### src/rtl/sleep_timer.sv
// sleep_timer
//   Lockout timer between the Controller's sleep output and its end_sleep
//   input. While sleep is held high it counts down a lockout of whole seconds
//   of clk, then pulses end_sleep for one cycle. Each completed lockout doubles
//   the next one, saturating at MAX_LEVEL; correct_password clears escalation.
//
// Ports
//   clk              in   system clock
//   system_reset     in   synchronous, active-high reset
//   sleep            in   level from Controller, high while it is asleep
//   correct_password in   one-cycle pulse, clears the escalation level
//   end_sleep        out  registered one-cycle pulse, lockout elapsed
//   sleeping         out  high while the countdown runs
//   secs_left        out  remaining whole seconds, 0 when not counting
//   lock_level       out  current escalation level
//
// state        | meaning
// IDLE         | waiting for sleep to rise
// COUNT        | countdown running
// WAIT_RELEASE | lockout done, waiting for sleep to drop before re-arming

module sleep_timer #(
  parameter int CLK_HZ       = 50_000_000,
  parameter int BASE_SECONDS = 5,
  parameter int MAX_LEVEL    = 3,
  parameter int SEC_W        = 8,
  localparam int LVL_RAW     = $clog2(MAX_LEVEL + 1),
  localparam int LVL_W       = (LVL_RAW < 2) ? 2 : LVL_RAW
) (
  input  logic             clk,
  input  logic             system_reset,
  input  logic             sleep,
  input  logic             correct_password,
  output logic             end_sleep,
  output logic             sleeping,
  output logic [SEC_W-1:0] secs_left,
  output logic [LVL_W-1:0] lock_level
);

  localparam int PS_W = (CLK_HZ > 1) ? $clog2(CLK_HZ) : 1;
  localparam logic [PS_W-1:0]  PS_MAX  = PS_W'(CLK_HZ - 1);
  localparam logic [LVL_W-1:0] LVL_MAX = LVL_W'(MAX_LEVEL);
  localparam logic [SEC_W-1:0] BASE    = SEC_W'(BASE_SECONDS);

  typedef enum logic [1:0] {
    IDLE         = 2'd0,
    COUNT        = 2'd1,
    WAIT_RELEASE = 2'd2
  } state_t;

  state_t           state_q, state_d;
  logic [PS_W-1:0]  ps_q, ps_d;
  logic [SEC_W-1:0] secs_q, secs_d;
  logic [LVL_W-1:0] lvl_q, lvl_d;
  logic             end_q, end_d;
  logic             sleeping_q, sleeping_d;
  logic             tick;

  assign tick = (ps_q == PS_MAX);

  always_comb begin
    state_d = state_q;
    ps_d    = ps_q;
    secs_d  = secs_q;
    lvl_d   = lvl_q;
    end_d   = 1'b0;

    case (state_q)
      IDLE: begin
        if (sleep) begin
          state_d = COUNT;
          secs_d  = BASE << lvl_q;
          ps_d    = '0;
        end
      end

      COUNT: begin
        // Abort takes priority over a coincident expiry: no pulse if sleep drops.
        if (!sleep) begin
          state_d = IDLE;
          secs_d  = '0;
          ps_d    = '0;
        end else begin
          ps_d = tick ? '0 : ps_q + 1'b1;
          if (tick && (secs_q != '0)) begin
            if (secs_q == SEC_W'(1)) begin
              secs_d  = '0;
              end_d   = 1'b1;
              state_d = WAIT_RELEASE;
              if (lvl_q < LVL_MAX) lvl_d = lvl_q + 1'b1;
            end else begin
              secs_d = secs_q - 1'b1;
            end
          end
        end
      end

      WAIT_RELEASE: begin
        if (!sleep) state_d = IDLE;
      end

      default: begin
        state_d = IDLE;
        secs_d  = '0;
        ps_d    = '0;
      end
    endcase

    // Clear wins over a same-cycle expiry increment.
    if (correct_password) lvl_d = '0;

    sleeping_d = (state_d == COUNT);
  end

  always_ff @(posedge clk) begin
    if (system_reset) begin
      state_q    <= IDLE;
      ps_q       <= '0;
      secs_q     <= '0;
      lvl_q      <= '0;
      end_q      <= 1'b0;
      sleeping_q <= 1'b0;
    end else begin
      state_q    <= state_d;
      ps_q       <= ps_d;
      secs_q     <= secs_d;
      lvl_q      <= lvl_d;
      end_q      <= end_d;
      sleeping_q <= sleeping_d;
    end
  end

  assign end_sleep  = end_q;
  assign sleeping   = sleeping_q;
  assign secs_left  = secs_q;
  assign lock_level = lvl_q;

endmodule

### config.mk
export PLATFORM = asap7
export DESIGN_NAME = sleep_timer
export DESIGN_NICKNAME = d
export VERILOG_FILES = /design/src/rtl/sleep_timer.sv
export SDC_FILE = /design/constraint.sdc
export NUM_CORES = 1
export LEC_CHECK = 0
export ABC_AREA = 0
export BUFFER_PORTS_ARGS = -buffer_cell BUFx2_ASAP7_75t_R
export CAP_MARGIN = 0
export CORE_MARGIN = 2
export CORE_UTILIZATION = 56
export CORNER = TC
export CTS_CLUSTER_DIAMETER = 30
export DETAILED_ROUTE_END_ITERATION = 8
export MAX_ROUTING_LAYER = M5
export PLACE_DENSITY_LB_ADDON = 0.1
export SLEW_MARGIN = 10
export SYNTH_ARGS = -nofsm -noshare
export SYNTH_HDL_FRONTEND = slang
export SYNTH_SLANG_ARGS = --single-unit
export TNS_END_PERCENT = 30
### constraint.sdc
# times in ps, capacitances in fF
create_clock -name clk -period 560 [get_ports clk]
set_input_delay 140 -clock clk [delete_from_list [all_inputs] [get_ports clk]]
set_output_delay 140 -clock clk [all_outputs]
set_load 0.5 [all_outputs]
==> metrics.md, run 1 <==
| Metric | Value |
|---|---|
| Drc violations | `0` |
| Fraction of layout cells with a size suffix above 1 | `25.3%` |
| Hold-fix buffers, CTS | `0` |
| Leading area contributor after synthesis | `DFFHQNx1` |
| Post-Layout Inst Area | `37.5 um2` |
| 1st-iter DRT viols | `112` |
| Status | `finished, final reports clean` |
| Max-cap violation count | `0` |
| Die Width | `11.9 um` |
| Most frequent cell after synthesis | `DFFHQNx1` |
| IR drop worst, VDD | `1.11 mV` |
| Core footprint | `59.2 um2` |
| Required time worst endpoint | `613 ps` |
| Crit. Startpoint | `ps_q[13]$_SDFFE_PP0P_` |
| Dpl cell area | `36.7 um2` |
| Root Buffer | `BUFx2` |
| Die ar. | `142 um2` |
| Grt ovf | `0` |
| Die Y | `11.9 um` |
| CP Capture Type | `register` |
| Via count | `2874` |
| Seq pwr share | `55.4%` |
| TritonCTS clock tree | `done` |
| Post-DRT Antenna Nets | `0` |
| Mapped Area | `35.3 um2` |
| Worst r2r dst | `ps_q[16]$_SDFFE_PP0P_` |
| Cell row count | `28` |
| Clock transition at the registers of the reported paths | `42 ps` |
| Largest net degree at the start of global routing | `30` |
| Cell total after placement | `345` |
| Critical Path Start Type | `register` |
| Max FO, Critical Path | `29` |
| Yosys cell types | `36` |
| Setup violators final | `0` |
| Worst-Skew Late Latency | `57 ps` |
| R2R depth | `5` |
| Num CTS Buffers | `5` |
| Switching power | `0.0410 mW` |
| Layout Utilization | `63.3%` |
| 1st-pass router iterations | `4` |
| Synth-to-layout area growth | `6.37%` |
| Max Clk Rate | `2560 MHz` |
| Syn avg cell area | `0.122 um2` |
| Port bufs | `15` |
| IO Pins | `16` |
| Placer's final routability congestion estimate | `0.656` |
| Synth Flop Type | `DFFHQNx1` |
| Setup tns final | `0 ps` |
| Global-route wire length before repair | `1220 um` |
| Syn_nets | `293` |
| CTS sink cnt | `39` |
| Syn Inst Count | `289` |
| Worst Tran Pin Value | `190 ps` |
| Ranking of synthesized cells by area | `DFFHQNx1 (32%), AND4x1 (5.2%), AO32x1 (5.0%)` |
| Fillers | `329` |
| Internal power | `0.111 mW` |
| Min cycle time layout | `391 ps` |
| Critical Path AT | `444 ps` |
| Post-Layout Cell Count | `353` |
| Vias in the first global route | `2535` |
| Clock share of power | `32.2%` |
| Final Hold Vio Count | `0` |
| Tcrit/Tclk final | `69.8%` |
| R2R Setup Slk | `169 ps` |
| Power Dens Cells | `4060 mW/mm2` |
| Setup Buffers After CTS | `0` |
| Reg2reg start | `ps_q[13]$_SDFFE_PP0P_` |
| Sequential area share after synthesis | `32.3%` |
| Hold Crit Class | `reg -> reg` |
| Routed wire length | `737 um` |
| Leakage | `31.9 nW` |
| Synth top area share | `32.3%` |
| Via-to-Cell Ratio | `8.14` |
| Unrepaired setup endpoints after global routing | `no` |
| Sw Share | `26.9%` |
| #FFs+latches synth | `39` |
| YS warnings | `1` |
| Number of max-slew violations in the final report | `0` |
| Synth async-reset ratio | `0%` |
| Final nets | `300` |
| HPWL after DPL | `525 um` |
| CP Capture Point | `ps_q[16]$_SDFFE_PP0P_` |
| H-tree level count | `2` |
| Initial core utilization | `59.6%` |
| Comb pwr share | `12.5%` |
| CP Class | `reg -> reg` |
| Ant diodes | `0` |
| Largest buffer count on any clock path | `2` |
| Final total power | `0.152 mW` |
| Tot GR Track Use | `8.46%` |
| Layout Skew | `7.66 ps` |
| Routed WL per cell | `2.09 um` |
| Post-CTS sizing | `0` |
| Slew HR | `40.6%` |
| Top cells by count, synth | `DFFHQNx1 (39), INVx1 (37), AND4x1 (18)` |
==> power by group through the flow <==
stage / registers, mW / clock network [mW] / logic, mW
floorplan: 0.0875 / 0 / 0.0167
global placement: 0.0881 / 0 / 0.0188
detailed placement: 0.0882 / 0 / 0.0188
CTS: 0.0844 / 0.0491 / 0.0188
global route: 0.0845 / 0.0517 / 0.0198
finish: 0.0844 / 0.0490 / 0.0190
==> per-stage QoR <==
| stage | hold WS, ps | worst slack, ps |
|---|---|---|
| after global routing | 62.5 | 161 |
| after global placement | 58.7 | 143 |
| after CTS | 58.0 | 173 |
| final | 57.4 | 169 |
| after detailed placement | 59.1 | 139 |
| after floorplan | 56.1 | 212 |
==> state kept, by name, summed over array words and instances (netlist names) <==
signal,flops
secs_left,8
lock_level,2
state_q,1
ps_q,26
end_sleep,1
sleeping,1
==> cells by family (layout without fill, tap and decap cells) <==
kind of cell	count (synthesis)	after routing	synth area share, %
simple gates	129	129	35.7
compound gates	63	63	21.4
buf+inv	53	61	8.35
flops	39	39	32.3
xor+xnor	5	5	2.27
==> worst max-delay path: stages (launching register included) <==
cell,delay (ps)
DFFHQNx1,77
OR4x1,58
OR3x1,43
OR3x1,97
OA211x2,81
OA211x2,33
==> routing by layer <==
| metal | track usage [%] | wire length, um | vias to the layer above |
|---|---|---|---|
| M2 | 16.3 | 298 | 1545 |
| M4 | 1.49 | 76 | 16 |
| M7 | - | 0 | - |
| M5 | 1.32 | 11 | 0 |
| M1 | - | - | 1102 |
| M3 | 12.3 | 351 | 211 |
| M6 | - | 0 | 0 |
==> how the worst min path moves through the flow <==
| stage | start | end | slack [ps] | depth (start not counted) |
|---|---|---|---|---|
| 2_1_floorplan | secs_left[7]$_SDFFE_PP0P_ | secs_left[7]$_SDFFE_PP0P_ | 56 | 1 |
| 3_3_place_gp | secs_left[7]$_SDFFE_PP0P_ | secs_left[7]$_SDFFE_PP0P_ | 59 | 1 |
| 3_5_place_dp | secs_left[7]$_SDFFE_PP0P_ | secs_left[7]$_SDFFE_PP0P_ | 59 | 1 |
| 4_1_cts | secs_left[7]$_SDFFE_PP0P_ | secs_left[7]$_SDFFE_PP0P_ | 58 | 1 |
| 5_1_grt | secs_left[7]$_SDFFE_PP0P_ | secs_left[7]$_SDFFE_PP0P_ | 62 | 1 |
| 6_report | secs_left[7]$_SDFFE_PP0P_ | secs_left[7]$_SDFFE_PP0P_ | 57 | 1 |
==> cells in the final DEF (no fill, tap or decap) <==
cell type / count
NAND3x1: 1
OR4x1: 17
OA33x2: 4
OAI22x1: 1
NAND2x2: 1
INVx1: 37
AO221x1: 2
OR5x1: 10
AND5x1: 4
BUFx2: 20
NOR2x1: 8
BUFx3: 1
OA21x2: 7
AO21x2: 1
NAND2x1: 14
OR2x2: 8
AND2x2: 12
DFFHQNx1: 39
XOR2x2: 4
AO31x2: 1
AO21x1: 13
AO32x1: 15
BUFx10: 1
BUFx4f: 1
AND4x1: 18
INVx3: 1
AOI211x1: 4
NOR3x1: 3
OA211x2: 7
AOI21x1: 3
XNOR2x2: 1
AND3x1: 15
AO33x2: 1
AND3x2: 2
OR3x2: 1
OAI21x1: 3
OR3x1: 15
OA31x2: 1
==> cell type report <==
class | count | area [um2] | share of cell area, %
multi-input combinational | 197 | 20.9 | 55.8
tap | 56 | 1.63 | 4.35
clock buffer | 7 | 0.685 | 1.83
inverter | 37 | 1.62 | 4.32
clock inverter | 1 | 0.0729 | 0.194
sequential | 39 | 11.4 | 30.3
timing repair buffer | 16 | 1.18 | 3.15
No activity file was read; power rests on OpenSTA's default activity.
==> inputs of run 2 (changes only) <==
--- a/config.mk
+++ b/config.mk
@@ -9,7 +9,7 @@
 export BUFFER_PORTS_ARGS = -buffer_cell BUFx2_ASAP7_75t_R
 export CAP_MARGIN = 0
 export CORE_MARGIN = 2
-export CORE_UTILIZATION = 56
+export CORE_UTILIZATION = 55
 export CORNER = TC
 export CTS_CLUSTER_DIAMETER = 30
 export DETAILED_ROUTE_END_ITERATION = 8
==> constraint.sdc (replaced) <==
# times in ps, capacitances in fF
create_clock -name clk -period 330 [get_ports clk]
set_input_delay 82.5 -clock clk [delete_from_list [all_inputs] [get_ports clk]]
set_output_delay 82.5 -clock clk [all_outputs]
set_load 0.5 [all_outputs]
==> metrics.md, run 2 (same netlist as run 1, synthesis figures left out) <==
| Metric | Value |
|---|---|
| Min cycle time layout | `319 ps (-72.2 ps)` |
| Slew HR | `71.7% (+31 points)` |
| Die Width | `12.0 um (+0.60%)` |
| Routed wire length | `764 um (+3.7%)` |
| Final nets | `326 (+8.7%)` |
| CP Capture Type | `register` |
| CP Capture Point | `ps_q[1]$_SDFFE_PP0P_` |
| Setup tns final | `0 ps (unchanged)` |
| Layout Skew | `5.37 ps (-2.29 ps)` |
| Setup Buffers After CTS | `0 (unchanged)` |
| Reg2reg start | `ps_q[3]$_SDFFE_PP0P_` |
| TritonCTS clock tree | `done` |
| Fraction of layout cells with a size suffix above 1 | `31.3% (+6.0 points)` |
| Unrepaired setup endpoints after global routing | `no` |
| Port bufs | `15 (unchanged)` |
| Global-route wire length before repair | `1250 um (+2.0%)` |
| Commonest non-fill, non-tap cells in the layout | `DFFHQNx1 (39), INVx1 (37), BUFx3 (25)` |
| Root Buffer | `BUFx2` |
| Ant diodes | `0 (unchanged)` |
| Tot GR Track Use | `8.19% (-0.26 points)` |
| Via-to-Cell Ratio | `7.68 (-5.7%)` |
| CTS sink cnt | `39 (unchanged)` |
| Largest buffer count on any clock path | `2 (unchanged)` |
| Core footprint | `62.2 um2 (+5.0%)` |
| Grt ovf | `0 (unchanged)` |
| Synth-to-layout area growth | `12.8%` |
| Crit. Startpoint | `ps_q[3]$_SDFFE_PP0P_` |
| Largest register FFs | `26 (unchanged)` |
| Vias in the first global route | `2557 (+0.87%)` |
| Initial core utilization | `56.7% (-2.8 points)` |
| Setup ws final | `11.5 ps (-158 ps)` |
| Placer's final routability congestion estimate | `0.653 (-0.47%)` |
| Number of max-slew violations in the final report | `0 (unchanged)` |
| Worst Tran Pin Value | `90.5 ps (-99.5 ps)` |
| Hold Crit Class | `in -> reg` |
| IO Pins | `16 (unchanged)` |
| Max-cap violation count | `0 (unchanged)` |
| Tcrit/Tclk final | `96.5% (+27 points)` |
| Cell row count | `29 (+3.6%)` |
| Drc violations | `0 (unchanged)` |
| Worst-Skew Late Latency | `55 ps (-2 ps)` |
| Clock transition at the registers of the reported paths | `39 ps (-3 ps)` |
| Critical Path Start Type | `register` |
| Routed WL per cell | `2.01 um (-4.0%)` |
| Worst r2r dst | `ps_q[1]$_SDFFE_PP0P_` |
| Required time worst endpoint | `384 ps (-230 ps)` |
| Final Hold Vio Count | `0 (unchanged)` |
| Max FO, Critical Path | `23 (-21%)` |
| Critical Path AT | `373 ps (-72 ps)` |
| H-tree level count | `2 (unchanged)` |
| Largest net degree at the start of global routing | `24 (-20%)` |
| R2R Setup Slk | `11 ps (-158 ps)` |
| Hold-fix buffers, CTS | `0 (unchanged)` |
| Leakage | `36.6 nW (+15%)` |
| Setup violators final | `0 (unchanged)` |
| 1st-iter DRT viols | `176 (+57%)` |
| Max Clk Rate | `3140 MHz (+23%)` |
| Status | `finished, final reports clean` |
| 1st-pass router iterations | `4 (unchanged)` |
| Final total power | `0.248 mW (+63%)` |
| Die ar. | `144 um2 (+1.2%)` |
| Hold path start | `sleep` |
| IR drop worst, VDD | `1.69 mV (+53%)` |
| Power Dens Cells | `6240 mW/mm2 (+54%)` |
| Top reg by flops | `ps_q` |
| Post-CTS sizing | `0 (unchanged)` |
| CP Class | `reg -> reg` |
| R2R depth | `6 (+1)` |
| HPWL after DPL | `567 um (+7.8%)` |
| Commonest non-fill, non-tap cell in the layout | `DFFHQNx1` |
| Die Y | `12.0 um (+0.60%)` |
| Num CTS Buffers | `5 (unchanged)` |
| Post-DRT Antenna Nets | `0 (unchanged)` |
| Place WS | `19.9 ps (-119 ps)` |
| Via count | `2925 (+1.8%)` |
## run 2: cell count changes in the layout (fill, tap and decap cells not counted)
cell / delta
BUFx3: +24
BUFx6f: +2
BUFx10: -1
BUFx2: +1
BUFx4f: -1
INVx3: +1
## run 2: critical path, stage by stage, from the launching register on
cell	delay (ps)
DFFHQNx1	74
OR4x1	50
OR3x1	41
OR3x1	49
BUFx6f	33
AO32x1	34
AO32x1	29
## run 2: how the worst min path moves through the flow
stage | slack (ps) | depth (start not counted) | to
final | 41 | 2 | sleeping$_SDFF_PP0_
after global placement | 61 | 1 | secs_left[7]$_SDFFE_PP0P_
after CTS | 41 | 2 | sleeping$_SDFF_PP0_
after global routing | 37 | 2 | sleeping$_SDFF_PP0_
after detailed placement | 59 | 1 | secs_left[7]$_SDFFE_PP0P_
after floorplan | 56 | 1 | secs_left[7]$_SDFFE_PP0P_
## run 2: routing by layer
metal | global-route usage, % | wire length [um] | share of wire, %
M3 | 12.1 | 360 | 47
M6 | - | 0 | 0
M4 | 1.35 | 85 | 11
M5 | 1.05 | 11 | 1.4
M2 | 15.9 | 307 | 40
M7 | - | 0 | 0
## run 2: power breakdown
group / internal, mW / total, mW / switching, mW
sequential: 0.140 / 0.143 / 0.00219
combinational: 0.0162 / 0.0361 / 0.0199
clock: 0.0210 / 0.0696 / 0.0486
total: 0.177 / 0.248 / 0.0708
## run 2: through the flow
step	hold slack [ps]	std cells	utilization, %	cell area, um2
detailed placement	59.4	373	63.1	39.2
floorplan	56.1	289	-	35.3
CTS	40.5	381	64.0	39.8
finish	41.0	381	64.0	39.8
global route	37.4	381	64.0	39.8
global placement	60.6	373	63.1	39.2
## run 2: area by class of cell
type                            instances  area (um2)
Fill cell                             374        22.4
Clock inverter                          2       0.146
Timing Repair Buffer                   42        3.57
Sequential cell                        39        11.4
Tap cell                               58        1.69
Clock buffer                            6       0.437
Inverter                               37        1.62
Multi-Input combinational cell        197        20.9
==> inputs of run 3 (changes only) <==
--- a/config.mk
+++ b/config.mk
@@ -14,7 +14,7 @@
 export CTS_CLUSTER_DIAMETER = 30
 export DETAILED_ROUTE_END_ITERATION = 8
 export MAX_ROUTING_LAYER = M5
-export PLACE_DENSITY_LB_ADDON = 0.1
+export PLACE_DENSITY = 0.83
 export SLEW_MARGIN = 10
 export SYNTH_ARGS = -nofsm -noshare
 export SYNTH_HDL_FRONTEND = slang
==> metrics.md, run 3 (same netlist as run 1, synthesis figures left out) <==
| Metric | Value |
|---|---|
| Status | `finished, final reports clean` |
| Placer's final routability congestion estimate | `0.612 (-6.2%)` |
| Max-cap violation count | `0 (unchanged)` |
| Max Clk Rate | `3190 MHz (+1.6%)` |
| Seq pwr share | `56.4% (-1.0 points)` |
| Fraction of layout cells with a size suffix above 1 | `31.7% (+0.42 points)` |
| Die Width | `12.0 um (unchanged)` |
| Cell total after placement | `375 (+0.54%)` |
| Largest buffer count on any clock path | `2 (unchanged)` |
| Die Y | `12.0 um (unchanged)` |
| Drc violations | `0 (unchanged)` |
| Comb pwr share | `14.0% (-0.6 points)` |
| Tot GR Track Use | `8.29% (+0.098 points)` |
| Vias in the first global route | `2703 (+5.7%)` |
| Number of max-slew violations in the final report | `0 (unchanged)` |
| Via count | `2969 (+1.5%)` |
| Die ar. | `144 um2 (unchanged)` |
| Commonest non-fill, non-tap cell in the layout | `DFFHQNx1` |
| Routed WL per cell | `2.00 um (-0.26%)` |
| Sum of routed wire segments on M2 | `285 um (-7.2%)` |
| CP Capture Type | `register` |
| Post-DRT Antenna Nets | `0 (unchanged)` |
| Via-to-Cell Ratio | `7.75 (+0.97%)` |
| Routed wl M4 | `82 um (-3.5%)` |
| Largest register FFs | `26 (unchanged)` |
| Max FO, Critical Path | `13 (-43%)` |
| Routed wire length | `766 um (+0.26%)` |
| Global-route wire length before repair | `1250 um (unchanged)` |
| Internal power | `0.185 mW (+4.4%)` |
| Hold Crit Class | `in -> reg` |
| H-tree level count | `2 (unchanged)` |
| Leakage | `37.2 nW (+1.5%)` |
| Initial core utilization | `56.7% (unchanged)` |
| IR drop worst, VDD | `1.50 mV (-11%)` |
| Top reg by flops | `ps_q` |
| 1st-pass router iterations | `4 (unchanged)` |
| Post-CTS sizing | `0 (unchanged)` |
| M3 wire length | `386 um (+7.2%)` |
| Unrepaired setup endpoints after global routing | `no` |
| Required time worst endpoint | `373 ps (-11 ps)` |
| Power Dens Cells | `6340 mW/mm2 (+1.5%)` |
| Critical Path AT | `356 ps (-16 ps)` |
| Switching power | `0.0680 mW (-3.9%)` |
| Synth-to-layout area growth | `13.4%` |
| CP Class | `reg -> reg` |
| Commonest non-fill, non-tap cells in the layout | `DFFHQNx1 (39), INVx1 (37), BUFx3 (28)` |
| Slew HR | `73.8% (+2.0 points)` |
| Grt ovf | `0 (unchanged)` |
| TritonCTS clock tree | `done` |
| Setup Buffers After CTS | `0 (unchanged)` |
| Final Hold Vio Count | `0 (unchanged)` |
| Ant diodes | `0 (unchanged)` |
| Min cycle time layout | `313 ps (-5.13 ps)` |
| Setup violators final | `0 (unchanged)` |
| Port bufs | `15 (unchanged)` |
| 1st-iter DRT viols | `118 (-33%)` |
| Layout Skew | `5.56 ps (+0.182 ps)` |
| IO Pins | `16 (unchanged)` |
| Setup tns final | `0 ps (unchanged)` |
| Core footprint | `62.2 um2 (unchanged)` |
| HPWL after DPL | `569 um (+0.41%)` |
| Worst Tran Pin Value | `84.0 ps (-6.54 ps)` |
| Final nets | `328 (+0.61%)` |
| CTS sink cnt | `39 (unchanged)` |
| Clock share of power | `29.6% (+1.6 points)` |
| Sw Share | `26.8% (-1.7 points)` |
| Hold-fix buffers, CTS | `0 (unchanged)` |
| Num CTS Buffers | `5 (unchanged)` |
| Clock transition at the registers of the reported paths | `38 ps (about the same)` |
| Root Buffer | `BUFx2` |
| Largest net degree at the start of global routing | `22 (-8.3%)` |
| Critical Path Start Type | `register` |
| Tcrit/Tclk final | `95.0% (-1.6 points)` |
| Cell row count | `29 (unchanged)` |
| Post-Layout Cell Count | `383 (+0.52%)` |
| Worst-Skew Late Latency | `55 ps (about the same)` |
## run 3: changes by cell type in the layout (fill, tap and decap cells not counted), sizes merged
cell,before,now
BUF,48,52
INV,39,37
## run 3: through the flow
stage          hold slack, ps  utilization, %  setup slack, ps  instance area [um2]  power [mW]
6_report                 40.2            64.3             16.6                 40.0       0.253
5_1_grt                  38.6            64.3             11.8                 40.0       0.260
4_1_cts                  41.1            64.3             21.1                 40.0       0.253
3_5_place_dp             58.4            63.2             21.9                 39.3       0.184
3_3_place_gp             58.0            63.2             25.5                 39.3       0.184
2_1_floorplan            56.1               -             25.5                 35.3       0.177
## run 3: final cells by class
cell class,count,area (um2)
Fill cell,337,22.2
Multi-Input combinational cell,197,20.9
Sequential cell,39,11.4
Timing Repair Buffer,44,3.69
Tap cell,58,1.69
Inverter,37,1.62
Clock buffer,8,0.671
## run 3: final timing paths
| kind | from | endpoint | slack [ps] | depth (start not counted) |
|---|---|---|---|---|
| max | ps_q[10]$_SDFFE_PP0P_ | ps_q[15]$_SDFFE_PP0P_ | 17 | 5 |
| min | sleep | sleeping$_SDFF_PP0_ | 40 | 2 |
| max reg2reg | ps_q[10]$_SDFFE_PP0P_ | ps_q[15]$_SDFFE_PP0P_ | 17 | 5 |
| min reg2reg | secs_left[7]$_SDFFE_PP0P_ | secs_left[7]$_SDFFE_PP0P_ | 57 | 1 |
## run 3: layer usage
metal	up-vias	share of wire, %	track usage (%)
M1	1158	-	-
M2	1578	37	14.9
M3	217	50	13.0
M4	16	11	1.40
M5	0	1.4	1.33
M6	0	0	-
M7	-	0	-
## run 3: power groups by stage
stage / clock [mW] / sequential (mW) / combinational (mW)
final: 0.0751 / 0.143 / 0.0354
after global routing: 0.0797 / 0.143 / 0.0368
after CTS: 0.0750 / 0.143 / 0.0351
after detailed placement: 0 / 0.149 / 0.0349
after global placement: 0 / 0.149 / 0.0347
after floorplan: 0 / 0.148 / 0.0282
## run 3: worst max-delay path, cell delays in order, from the launching register on
cell and delay (ps):
DFFHQNx1 78, OR4x1 49, OR3x2 56, OR5x1 59, XOR2x2 37, AND2x2 19
